==> config.mk <==
export PLATFORM = ihp-sg13g2
export DESIGN_NAME = cvt_7to1_ascii
export DESIGN_NICKNAME = d
export VERILOG_FILES = /design/src/rtl/cvt_7to1_ascii.sv
export SDC_FILE = /design/constraint.sdc
export NUM_CORES = 1
export LEC_CHECK = 0
export BUFFER_PORTS_ARGS = -buffer_cell sg13g2_buf_1
export CORE_UTILIZATION = 30
export CTS_BUF_LIST = sg13g2_buf_4 sg13g2_buf_8
export DETAILED_ROUTE_END_ITERATION = 16
export GPL_TIMING_DRIVEN = 0
export SLEW_MARGIN = 20
export SYNTH_ARGS = -nofsm -noshare
export SYNTH_HDL_FRONTEND = slang
export SYNTH_SLANG_ARGS = --single-unit
==> constraint.sdc <==
create_clock -name clk -period 2.9 [get_ports clk]
set_input_delay 0 -clock clk [delete_from_list [all_inputs] [get_ports clk]]
set_output_delay 0 -clock clk [all_outputs]
set_load 0.02 [all_outputs]
==> src/rtl/cvt_7to1_ascii.sv <==
// cvt_7to1_ascii: buffered 7-bit ASCII to serial converter.
// Characters enter a FIFO and leave MSB first on sout. Frames run back to
// back with no gap while the FIFO holds data.
// Optional: define CVT_7TO1_PARITY_EN to append an even-parity bit and
// make each frame 8 bits long.
// Ports:
//   clk, rst       : clock, synchronous active-high reset
//   din, din_valid : character offered, accepted when din_ready=1
//   din_ready      : FIFO has room (low while rst)
//   sout           : serial data, sout_valid marks frame bits
//   sof            : first bit of each frame
//   idle           : FIFO empty and no frame in progress
//   level          : characters waiting in the FIFO
module cvt_7to1_ascii #(
  parameter int FIFO_DEPTH = 4
) (
  input  logic                          clk,
  input  logic                          rst,
  input  logic [6:0]                    din,
  input  logic                          din_valid,
  output logic                          din_ready,
  output logic                          sout,
  output logic                          sout_valid,
  output logic                          sof,
  output logic                          idle,
  output logic [$clog2(FIFO_DEPTH):0]   level
);

  localparam int AW = $clog2(FIFO_DEPTH);
  localparam int LW = AW + 1;
`ifdef CVT_7TO1_PARITY_EN
  localparam int FRAME = 8;
`else
  localparam int FRAME = 7;
`endif
  localparam int CW = $clog2(FRAME);

  localparam logic [LW-1:0] FULL_L  = LW'(FIFO_DEPTH);
  localparam logic [LW-1:0] LVL_ONE = LW'(1);
  localparam logic [AW-1:0] PTR_ONE = AW'(1);
  localparam logic [CW-1:0] CNT_ONE = CW'(1);
  localparam logic [CW-1:0] LAST_C  = CW'(FRAME - 1);

  typedef enum logic {
    IDLE,
    SHIFT
  } state_t;

  state_t           state;
  logic [6:0]       mem [FIFO_DEPTH];
  logic [AW-1:0]    wr_ptr;
  logic [AW-1:0]    rd_ptr;
  logic [LW-1:0]    count;
  logic [FRAME-1:0] shreg;
  logic [CW-1:0]    bit_cnt;
  logic [6:0]       head;
  logic [FRAME-1:0] frame;
  logic             push;
  logic             pop;
  logic             has_data;
  logic             last_bit;

  assign head = mem[rd_ptr];

`ifdef CVT_7TO1_PARITY_EN
  assign frame = {head, ^head};
`else
  assign frame = head;
`endif

  assign has_data = (count != '0);
  assign last_bit = (bit_cnt == LAST_C);

  // Ready depends only on stored level, so a pop on a full FIFO
  // does not open a slot in the same cycle.
  assign din_ready = ~rst & (count < FULL_L);
  assign push      = din_valid & din_ready;

  // Shifter loads whenever it is free or finishing its last bit.
  assign pop = has_data & ((state == IDLE) | last_bit);

  assign level = count;
  assign idle  = (state == IDLE) & ~has_data;
  assign sout  = shreg[FRAME-1];

  always_ff @(posedge clk) begin
    if (push) begin
      mem[wr_ptr] <= din;
    end
  end

  always_ff @(posedge clk) begin
    if (rst) begin
      wr_ptr <= '0;
      rd_ptr <= '0;
      count  <= '0;
    end else begin
      if (push) begin
        wr_ptr <= wr_ptr + PTR_ONE;
      end
      if (pop) begin
        rd_ptr <= rd_ptr + PTR_ONE;
      end
      unique case ({push, pop})
        2'b10:   count <= count + LVL_ONE;
        2'b01:   count <= count - LVL_ONE;
        default: count <= count;
      endcase
    end
  end

  // Shift register is cleared on leaving a frame so sout reads 0
  // whenever sout_valid is low.
  always_ff @(posedge clk) begin
    if (rst) begin
      state      <= IDLE;
      shreg      <= '0;
      bit_cnt    <= '0;
      sout_valid <= 1'b0;
      sof        <= 1'b0;
    end else begin
      unique case (state)
        IDLE: begin
          if (has_data) begin
            state      <= SHIFT;
            shreg      <= frame;
            bit_cnt    <= '0;
            sout_valid <= 1'b1;
            sof        <= 1'b1;
          end
        end
        SHIFT: begin
          if (!last_bit) begin
            shreg   <= {shreg[FRAME-2:0], 1'b0};
            bit_cnt <= bit_cnt + CNT_ONE;
            sof     <= 1'b0;
          end else if (has_data) begin
            shreg      <= frame;
            bit_cnt    <= '0;
            sout_valid <= 1'b1;
            sof        <= 1'b1;
          end else begin
            state      <= IDLE;
            shreg      <= '0;
            bit_cnt    <= '0;
            sout_valid <= 1'b0;
            sof        <= 1'b0;
          end
        end
      endcase
    end
  end

endmodule

==> results.md, run 1 <==
- Tap cells: 0
- Final critical-path share of the clock period: 54.04%
- Max-fanout violation count: 0
- Skew-Pair Late Insertion Delay: between 0.2 and 0.25 ns
- Die Y: 155.5 um
- Initial antenna violation count: 0
- First-pass GRT wire length: 11890 um
- Starting Density: between 30% and 40%
- Total Power: 1.680 mW
- Outcome: finished, final reports clean
- # diodes: 0
- Routed WL: a little over 7000 um
- Fin crit period: ~1.6 ns
- RSZ-0062 raised after global routing: no
- Die ar.: 0.02418 mm^2
- H-tree depth: 3
- DRT antenna net count: 0
- Iteration-0 DRC Markers: 96
- CTS tree: built
- TNS Setup: 0 ns
- Ys Warns: 1
- Root buffer cell: buf_4
- Req. time, crit path: about 3 ns
- Site Rows: 31
- Top Ports: 18
- Max cap viols: 0
- DR pass1 iterations: 4
- GRT Total Usage: 4.409%
- DRC violation count after routing: 0
- Hold Vio Cnt, Final: 0
- Vias in the first global route: between 1.5k and 2k
- Synthesized area: roughly 0.0044 mm^2
- Crit path capture type: register
- DIE WIDTH: 155.5 um
- Syn Inst Count: 200
- CP Max Fanout: 8
- Clk sinks: 50
- Worst Max-Slew Pin Slew: 0.5716 ns
- Number of synthesized register bits: 50
- Port buffer count: 16
- Peak VDD IR: approximately 3600 uV
- Total Nets Final: 304
- Leak Pwr: 573.6 nW
- Slew Viols, Final: 0
- Cell Pwr Density: 324.1 mW/mm^2
- Synth cell types: 33
- Largest net degree at the start of global routing: 9
- CTS Buf Count: 9
- CORE AREA: 0.01406 mm^2
- Syn-to-layout area delta: 19.03%
- Peak Freq: 638.1 MHz
- Final setup viols: 0
- Vias per cell: 5.674
- Skew final: 0.003373 ns
- DR WL/cell: 24.28 um
- Sequential area share after synthesis: 56.23%
- Most frequent cells in the layout: dfrbpq_1, tiehi, buf_1
- RD Place Congestion: 0.4625
- Crit path DAT: 1.67 ns
- Via count: 1691
- Crit path kind: register to register
- Hold crit path type: primary input to register
- CP Launch Type: register
- Final HPWL DP: 5276 um
- Share of layout cells above drive strength 1: between 8 and 9%
- Clock transition at path regs: 0.05 ns
- Rel. slew slack: 77.20%
- Grt total ovfl: 0
- Setup bufs post-CTS: 0
- Mapped Avg Cell Area: 21.78 um^2
- CTS max path bufs: 2
- Worst R2R Setup Slack: 1.33 ns
## metrics by stage
step           setup slack [ns]  hold WS, ns  cells  utilization (%)  cell area [um^2]
6_report                  1.333      0.07231    298            36.88              5186
4_1_cts                   1.319      0.05939    298            36.88              5186
5_1_grt                   1.165      0.06685    298            36.88              5186
3_3_place_gp              1.719       0.2367    265            34.34              4828
2_1_floorplan             1.876       0.1292    249                -              4712
3_5_place_dp              1.352       0.2406    276            34.90              4908
## cells by family after synthesis
group	Yosys count	share of synthesized area (%)
xor+xnor	3	0.9996
mux	36	18.20
other cells	1	0.1666
buf+inv	23	4.498
compound gates	37	8.825
flops	50	56.23
simple gates	50	11.08
## worst max-delay path, stage by stage, from the launching register on
cell      delay (ns)
dfrbpq_1        0.18
buf_4           0.08
buf_1           0.16
nor3_2          0.12
buf_4           0.13
buf_1           0.18
and2_1          0.15
buf_4           0.10
buf_1           0.17
nor2_1          0.08
nor3_1          0.09
## repair_timing
action | CTS | global route
gates resized for setup | 0 | 0
hold endpoints to repair | 27 | 0
setup endpoints to repair | 0 | 0
hold buffers | 7 | 0
## worst paths after layout
check,from,endpoint,cells past startpoint
worst max-delay path,level[2],bit_cnt[1],10
worst max register to register,level[2],bit_cnt[1],10
worst min-delay path,rst,level[0],4
worst min register to register,shreg[1],shreg[1],2
## report_power, final
group | internal (mW) | switching (mW)
Combinational | 0.138 | 0.109
Clock | 0.121 | 0.150
Sequential | 1.12 | 0.0465
Total | 1.37 | 0.305
## state kept, by name, summed over array words and instances (netlist names), named ones only
name	cells
bit_cnt	3
level	3
mem	28
rd_ptr	2
shreg	7
sof	1
sout_valid	1
state	1
wr_ptr	2
## layout make-up
class / instances / area [um^2]
Tie cell: 50 / 362.9
Timing Repair Buffer: 34 / 310.3
Inverter: 11 / 61.69
Buffer: 12 / 134.3
Sequential cell: 50 / 2449
Fill cell: 904 / 8876
Clock buffer: 9 / 130.6
Clock inverter: 6 / 32.66
Multi-Input combinational cell: 126 / 1704
## cells in the mapped netlist, drive strengths merged
library cell / count / area [um^2]
nand2: 5 / 36.29
a221oi: 7 / 101.6
xnor2: 2 / 29.03
buf: 12 / 134.3
nand3: 3 / 27.22
dfrbpq: 50 / 2449
nor2: 15 / 112.5
or3: 1 / 12.70
nor3: 9 / 103.4
xor2: 1 / 14.52
and2: 4 / 36.29
nor2b: 4 / 39.92
nand2b: 3 / 32.66
nand3b: 1 / 12.70
and4: 1 / 14.52
mux2: 29 / 526.2
inv: 11 / 61.69
mux4: 7 / 266.7
tiehi: 1 / 7.258
a22oi: 6 / 65.09
nand4: 2 / 21.77
nor4: 2 / 32.66
a21oi: 12 / 108.9
o21ai: 12 / 108.9
## per-layer routing
layer | wire (um) | track usage [%]
Metal2 | 3920 | 11.18
Metal4 | 131 | 0
Metal3 | 3184 | 6.935
Metal5 | 0 | 0
(Power assumes the default switching activity.)
==> run 2: changes to the inputs <==
--- a/config.mk
+++ b/config.mk
@@ -5,6 +5,7 @@
 export SDC_FILE = /design/constraint.sdc
 export NUM_CORES = 1
 export LEC_CHECK = 0
+export ABC_AREA = 1
 export BUFFER_PORTS_ARGS = -buffer_cell sg13g2_buf_1
 export CORE_UTILIZATION = 30
 export CTS_BUF_LIST = sg13g2_buf_4 sg13g2_buf_8
==> constraint.sdc (replaced) <==
create_clock -name clk -period 1.38 [get_ports clk]
set_input_delay 0 -clock clk [delete_from_list [all_inputs] [get_ports clk]]
set_output_delay 0 -clock clk [all_outputs]
set_load 0.02 [all_outputs]
==> run 2 against run 1 <==
Compared with the run above: die area is 1.7% lower; non-clock buffer count is 3 higher; highest routed layer unchanged; critical endpoint is now mem[3][2]; clock power is 120% higher; global-route usage is 0.089 points lower; worst hold slack worse by 0.056 ns.
==> results.md, run 2 <==
- Tap cells: 0
- CTS tree: built
- GRT Total Usage: 4.321%
- Die Y: 154.2 um
- Fin crit period: between 1 and 1.5 ns
- Clock transition at path regs: 0.05 ns
- Syn Inst Count: 269
- Cts repair resizes: 0
- Routed WL: ~7000 um
- Peak Freq: 835.3 MHz
- TNS Setup: 0 ns
- FF/Latch Area: 0.002449 mm^2
- RSZ-0062 raised after global routing: no
- Syn-to-layout area delta: 20.48%
- Max-fanout violation count: 0
- Peak per-stage delay on the critical path: 0.36 ns
- Via count: 1931
- Sequential area share after synthesis: a little under three fifths
- Root buffer cell: buf_4
- Most frequent cells in the layout: o21ai_1, dfrbpq_1, tiehi
- Skew final: about 0.0044 ns
- Synth cell types: 21
- DIE WIDTH: between 150 and 200 um
- Most common cell in the netlist: o21ai_1
- Cell Pwr Density: 833.8 mW/mm^2
- Top reg by flops: mem
- Vias in the first global route: 2109
- Starting Density: 30.68%
- CTS max path bufs: 2
- Peak VDD IR: 15170 uV
- Hold crit path type: primary input to register
- Total Power: 4.281 mW
- Fillers: ~940
- Primary FF master, synth: dfrbpq_1
- Worst-path cell chain: dlygate4sd3_1 -> buf_1 -> nor2_2 -> nand2_2 -> nor2_2 -> nand2_2 -> buf_4 -> buf_1 -> o21ai_1
- Final HPWL DP: 5339 um
- CTS Buf Count: 9
- Switching Share: 27.94%
- DR pass1 iterations: 4
- H-tree depth: 3
- Sw power: 1.196 mW
- Sequential power share: approximately three fifths
- First-pass GRT wire length: 11760 um
- Port buffer count: 17
- Largest registers: mem (28), shreg (7)
- Worst Max-Slew Pin Slew: 0.1900 ns
- CORE AREA: 0.01389 mm^2
- RD Place Congestion: between 0.4 and 0.5
- DR WL/cell: 18.86 um
- Crit path capture type: register
- Top Ports: 18
- Number of synthesized register bits: 50
- DRC violation count after routing: 0
- Hold Vio Cnt, Final: 0
- Final critical-path share of the clock period: 86.75%
- Clk sinks: 50
- Crit path DAT: 1.30 ns
- Initial antenna violation count: 0
- Iteration-0 DRC Markers: 63
- Site Rows: 31
- Crit path kind: primary input to register
- Max reg flops: 28
- Vias per cell: ~5.2
- Share of the synthesized area in the top cell type: 57.47%
- WHS: about 0.016 ns
- Total Nets Final: 378
- Commonest cells post-synth: o21ai_1, dfrbpq_1, nand2_1
- Leak Pwr: 556.2 nW
- Req. time, crit path: 1.49 ns
- Share of layout cells above drive strength 1: 6.989%
- Grt total ovfl: 0
- Internal power: 3.085 mW
- Slew Viols, Final: 0
- Rel. slew slack: 92.42%
- Mapped Avg Cell Area: between 15 and 20 um^2
- DRT antenna net count: 0
- Most common cell after layout, fill and taps aside: o21ai_1
- Largest cells by area after synthesis: dfrbpq_1, o21ai_1, nand2_1
- Multi-input logic area: 0.001520 mm^2
- Die ar.: 0.02377 mm^2
- Logic pwr share: 26.2%
- Max cap viols: 0
- # diodes: 0
- Power share of the clock group: 13.7%
- Largest net degree at the start of global routing: 9
- CP Max Fanout: 8
- Slowest-stage cell, CP: dlygate4sd3_1
- Ys Warns: 1
- Final setup viols: 0
- CP Launch Type: primary input
- Outcome: finished, final reports clean
- Synth area leader: dfrbpq_1
- Synthesized area: between 0.004 and 0.005 mm^2
- Skew-Pair Late Insertion Delay: 0.24 ns
==> run 2: layout make-up <==
| class | instances | area share (%) |
|---|---|---|
| buffer | 10 | 2.155 |
| clock buffer | 9 | 2.544 |
| clock inverter | 6 | 0.6360 |
| inverter | 31 | 3.392 |
| multi-input combinational | 177 | 29.61 |
| sequential | 50 | 47.70 |
| tie | 50 | 7.067 |
| timing repair buffer | 39 | 6.890 |
==> run 2: critical path, delay by kind of cell <==
kind	cells	cell delay, ns
compound gates	1	0.11
buf+inv	4	0.75
simple gates	4	0.46
==> run 2: what timing repair did <==
item | CTS | global route
hold endpoints to repair | 14 | 0
setup endpoints to repair | 0 | 10
hold buffers | 7 | 0
setup buffers | 0 | 5
==> run 2: cell families after synthesis <==
kind of cell | count (synthesis) | share of synthesized area (%)
flops | 50 | 57.47
other cells | 1 | 0.1703
buf+inv | 41 | 6.684
xor+xnor | 1 | 0.3406
simple gates | 90 | 16.86
compound gates | 86 | 18.48
==> run 2: metrics by stage <==
stage               std cells  setup WS, ns  utilization, %  instance area (um^2)
floorplan                 318        0.3930               -                  4618
global placement          335        0.3074           34.13                  4741
detailed placement        345        0.1650           34.65                  4814
CTS                       367       0.08340           36.65                  5091
global route              372       0.06623           36.96                  5135
finish                    372        0.1829           36.96                  5135
==> run 2: per-layer routing <==
| metal | GRT usage [%] | up-vias | wire (um) |
|---|---|---|---|
| Metal1 | - | 1076 | - |
| Metal2 | 10.41 | 839 | 3738 |
| Metal3 | 7.223 | 16 | 3182 |
| Metal5 | 0 | - | 0 |
| Metal4 | 0 | 0 | 95 |
==> run 2: power groups by stage <==
stage	clock, mW	combinational [mW]	sequential, mW
after detailed placement	0	1.10	2.60
after floorplan	0	0.774	2.60
after global placement	0	1.04	2.60
after global routing	0.667	1.27	2.60
after CTS	0.608	1.13	2.57
final	0.585	1.12	2.57
==> run 2: worst paths after layout <==
kind,from,end,slack (ns),cells past startpoint
hold / removal,din[4],mem[3][4],0.02,3
setup / recovery,rst,mem[3][2],0.18,9
hold reg to reg,mem[0][1],mem[0][1],0.29,2
setup reg to reg,register,shreg[3],0.22,8
==> run 3: changes to the inputs <==
==> constraint.sdc (replaced) <==
create_clock -name clk -period 1.38 [get_ports clk]
set_input_delay 0.069 -clock clk [delete_from_list [all_inputs] [get_ports clk]]
set_output_delay 0.069 -clock clk [all_outputs]
set_load 0.02 [all_outputs]
==> run 3 against run 2 <==
Compared with the run above: fmax decreased by 1.9%; sequential power about the same; clock-buffer cell count stayed put; die area did not move; routed wire length decreased by 1.6%; critical endpoint is now mem[0][6]; first-iteration DRC count rose by 13%; global-route usage is essentially flat; highest routed layer unchanged; via count is 2.4% lower; non-clock buffer count decreased by 12.
==> results.md, run 3 (synthesized netlist as in run 2, its figures left out) <==
- Crit path DAT: 1.32 ns
- Worst-path cell chain: nor2_2 -> nand2_2 -> inv_4 -> nand3_1 -> buf_4 -> buf_1 -> o21ai_1
- Fin crit period: 1.221 ns
- Skew-Pair Late Insertion Delay: ~0.24 ns
- Largest net degree at the start of global routing: 9
- DRT antenna net count: 0
- Cts repair resizes: 0
- Max reg flops: 28
- Final worst-path setup slack: approximately 0.16 ns
- Routed WL: 6902 um
- WP buf/inv: 3
- Register-to-Register Path Depth: 7
- Worst hold stages: 3
- Most common cell after layout, fill and taps aside: o21ai_1
- Fillers: about 950
- Iteration-0 DRC Markers: 71
- GR Layer Usage Metal3: slightly above 7%
- Metal4 GRT Util: 0%
- WHS: 0.06665 ns
- Die Y: 154.2 um
- Outcome: finished, final reports clean
- Worst Max-Slew Pin Slew: roughly 0.22 ns
- CP Max Fanout: 8
- # diodes: 0
- Largest registers: mem (28), shreg (7)
- Initial antenna violation count: 0
- Metal2 WL: 3672 um
- GRT Total Usage: 4.287%
- Clock transition at path regs: 0.05 ns
- Vias in the first global route: 2072
- Starting Density: between 30% and 40%
- Hold crit path type: primary input to register
- Critical Path End: mem[0][6]
- CTS tree: built
- Core Util, Final: between 30% and 40%
- Final setup viols: 0
- Site Rows: 31
- Delay-heaviest family, CP: simple AND/OR/NAND/NOR gates
- Die ar.: 0.02377 mm^2
- CTS max path bufs: 2
- DIE WIDTH: approximately 150 um
- R2R Path End: mem[0][6]
- Max-fanout violation count: 0
- Peak per-stage delay on the critical path: roughly 0.20 ns
- Tap cells: 0
- Grt total ovfl: 0
- Final critical-path share of the clock period: just under 90%
- Cell Pwr Density: 856.9 mW/mm^2
- Slowest-stage cell, CP: dfrbpq_1
- Hold buffers post-CTS: 0
- CORE AREA: 0.01389 mm^2
- Leak Pwr: roughly 560 nW
- Worst R2R Setup Slack: between 0.15 and 0.2 ns
- DR WL/cell: 19.17 um
- Metal3 WL: 3168 um
- Rel. slew slack: 91.21%
- DR WL Metal4: 61 um
- TNS Setup: 0 ns
- DR pass1 iterations: 4
- RD Place Congestion: 0.4551
- Skew final: 0.004001 ns
- Peak Freq: 819.1 MHz
- CP startpoint: level[2]
- Syn-to-layout area delta: 16.77%
- CTS Buf Count: 9
- Total Power: between 4 and 5 mW
- Max cap viols: 0
- Top Ports: 18
- Crit path capture type: register
- Req. time, crit path: ~1.5 ns
- Crit path depth: 7
- Worst R2R Start: level[2]
- Top Usage Layer GRT: Metal2
- Share of layout cells above drive strength 1: 6.944%
- First-pass GRT wire length: 11620 um
- CP Launch Type: register
- Metal2 usage: between 10% and 20%
- Peak VDD IR: 15240 uV
- Final HPWL DP: 5339 um
- Port buffer count: 17
- Most frequent cells in the layout: o21ai_1, dfrbpq_1, tiehi
- Crit path kind: register to register
- Vias per cell: 5.233
- Total Nets Final: 366
- RSZ-0062 raised after global routing: no
- Setup bufs post-CTS: 0
- Hold Vio Cnt, Final: 0
- Via count: 1884
- H-tree depth: 3
- Slew Viols, Final: 0
- Root buffer cell: buf_4
- Setup WS pre-CTS: between 0.1 and 0.15 ns
- Clk sinks: 50
- Top reg by flops: mem
- DRC violation count after routing: 0
==> run 3: worst min-delay path by stage <==
stage | start | endpoint
after detailed placement | mem[0][2] | mem[0][2]
after global placement | mem[0][5] | mem[0][5]
final | din[0] | mem[0][0]
after global routing | din[2] | mem[2][2]
after floorplan | rst | rd_ptr[0]
after CTS | din[0] | mem[0][0]
==> run 3: power by group <==
group / internal (mW) / total [mW] / switching [mW]
Sequential: 2.43 / 2.57 / 0.146
Combinational: 0.391 / 1.11 / 0.716
Clock: 0.254 / 0.585 / 0.331
Total: 3.07 / 4.26 / 1.19
==> run 3: per-layer routing <==
metal | up-vias | part of all wire (%)
Metal1 | 1052 | -
Metal2 | 818 | 53
Metal3 | 14 | 46
Metal4 | 0 | 0.88
Metal5 | - | 0
==> run 3: final cells by class <==
cell class	count	area [um^2]	area share, %
Tie cell	50	362.9	7.291
Inverter	31	174.2	3.500
Sequential cell	50	2449	49.22
Timing Repair Buffer	27	196.0	3.937
Clock inverter	6	32.66	0.6562
Multi-Input combinational cell	177	1520	30.55
Clock buffer	9	130.6	2.625
Buffer	10	110.7	2.224
==> run 3: worst min-delay path, cell delays in order <==
cell and delay, ns:
buf_1 0.05, inv_1 0.08, o21ai_1 0.07
==> run 3: metrics by stage <==
step	cells	instance area (um^2)
floorplan	318	4618
global placement	335	4741
detailed placement	345	4814
CTS	360	4977
global route	360	4977
finish	360	4977
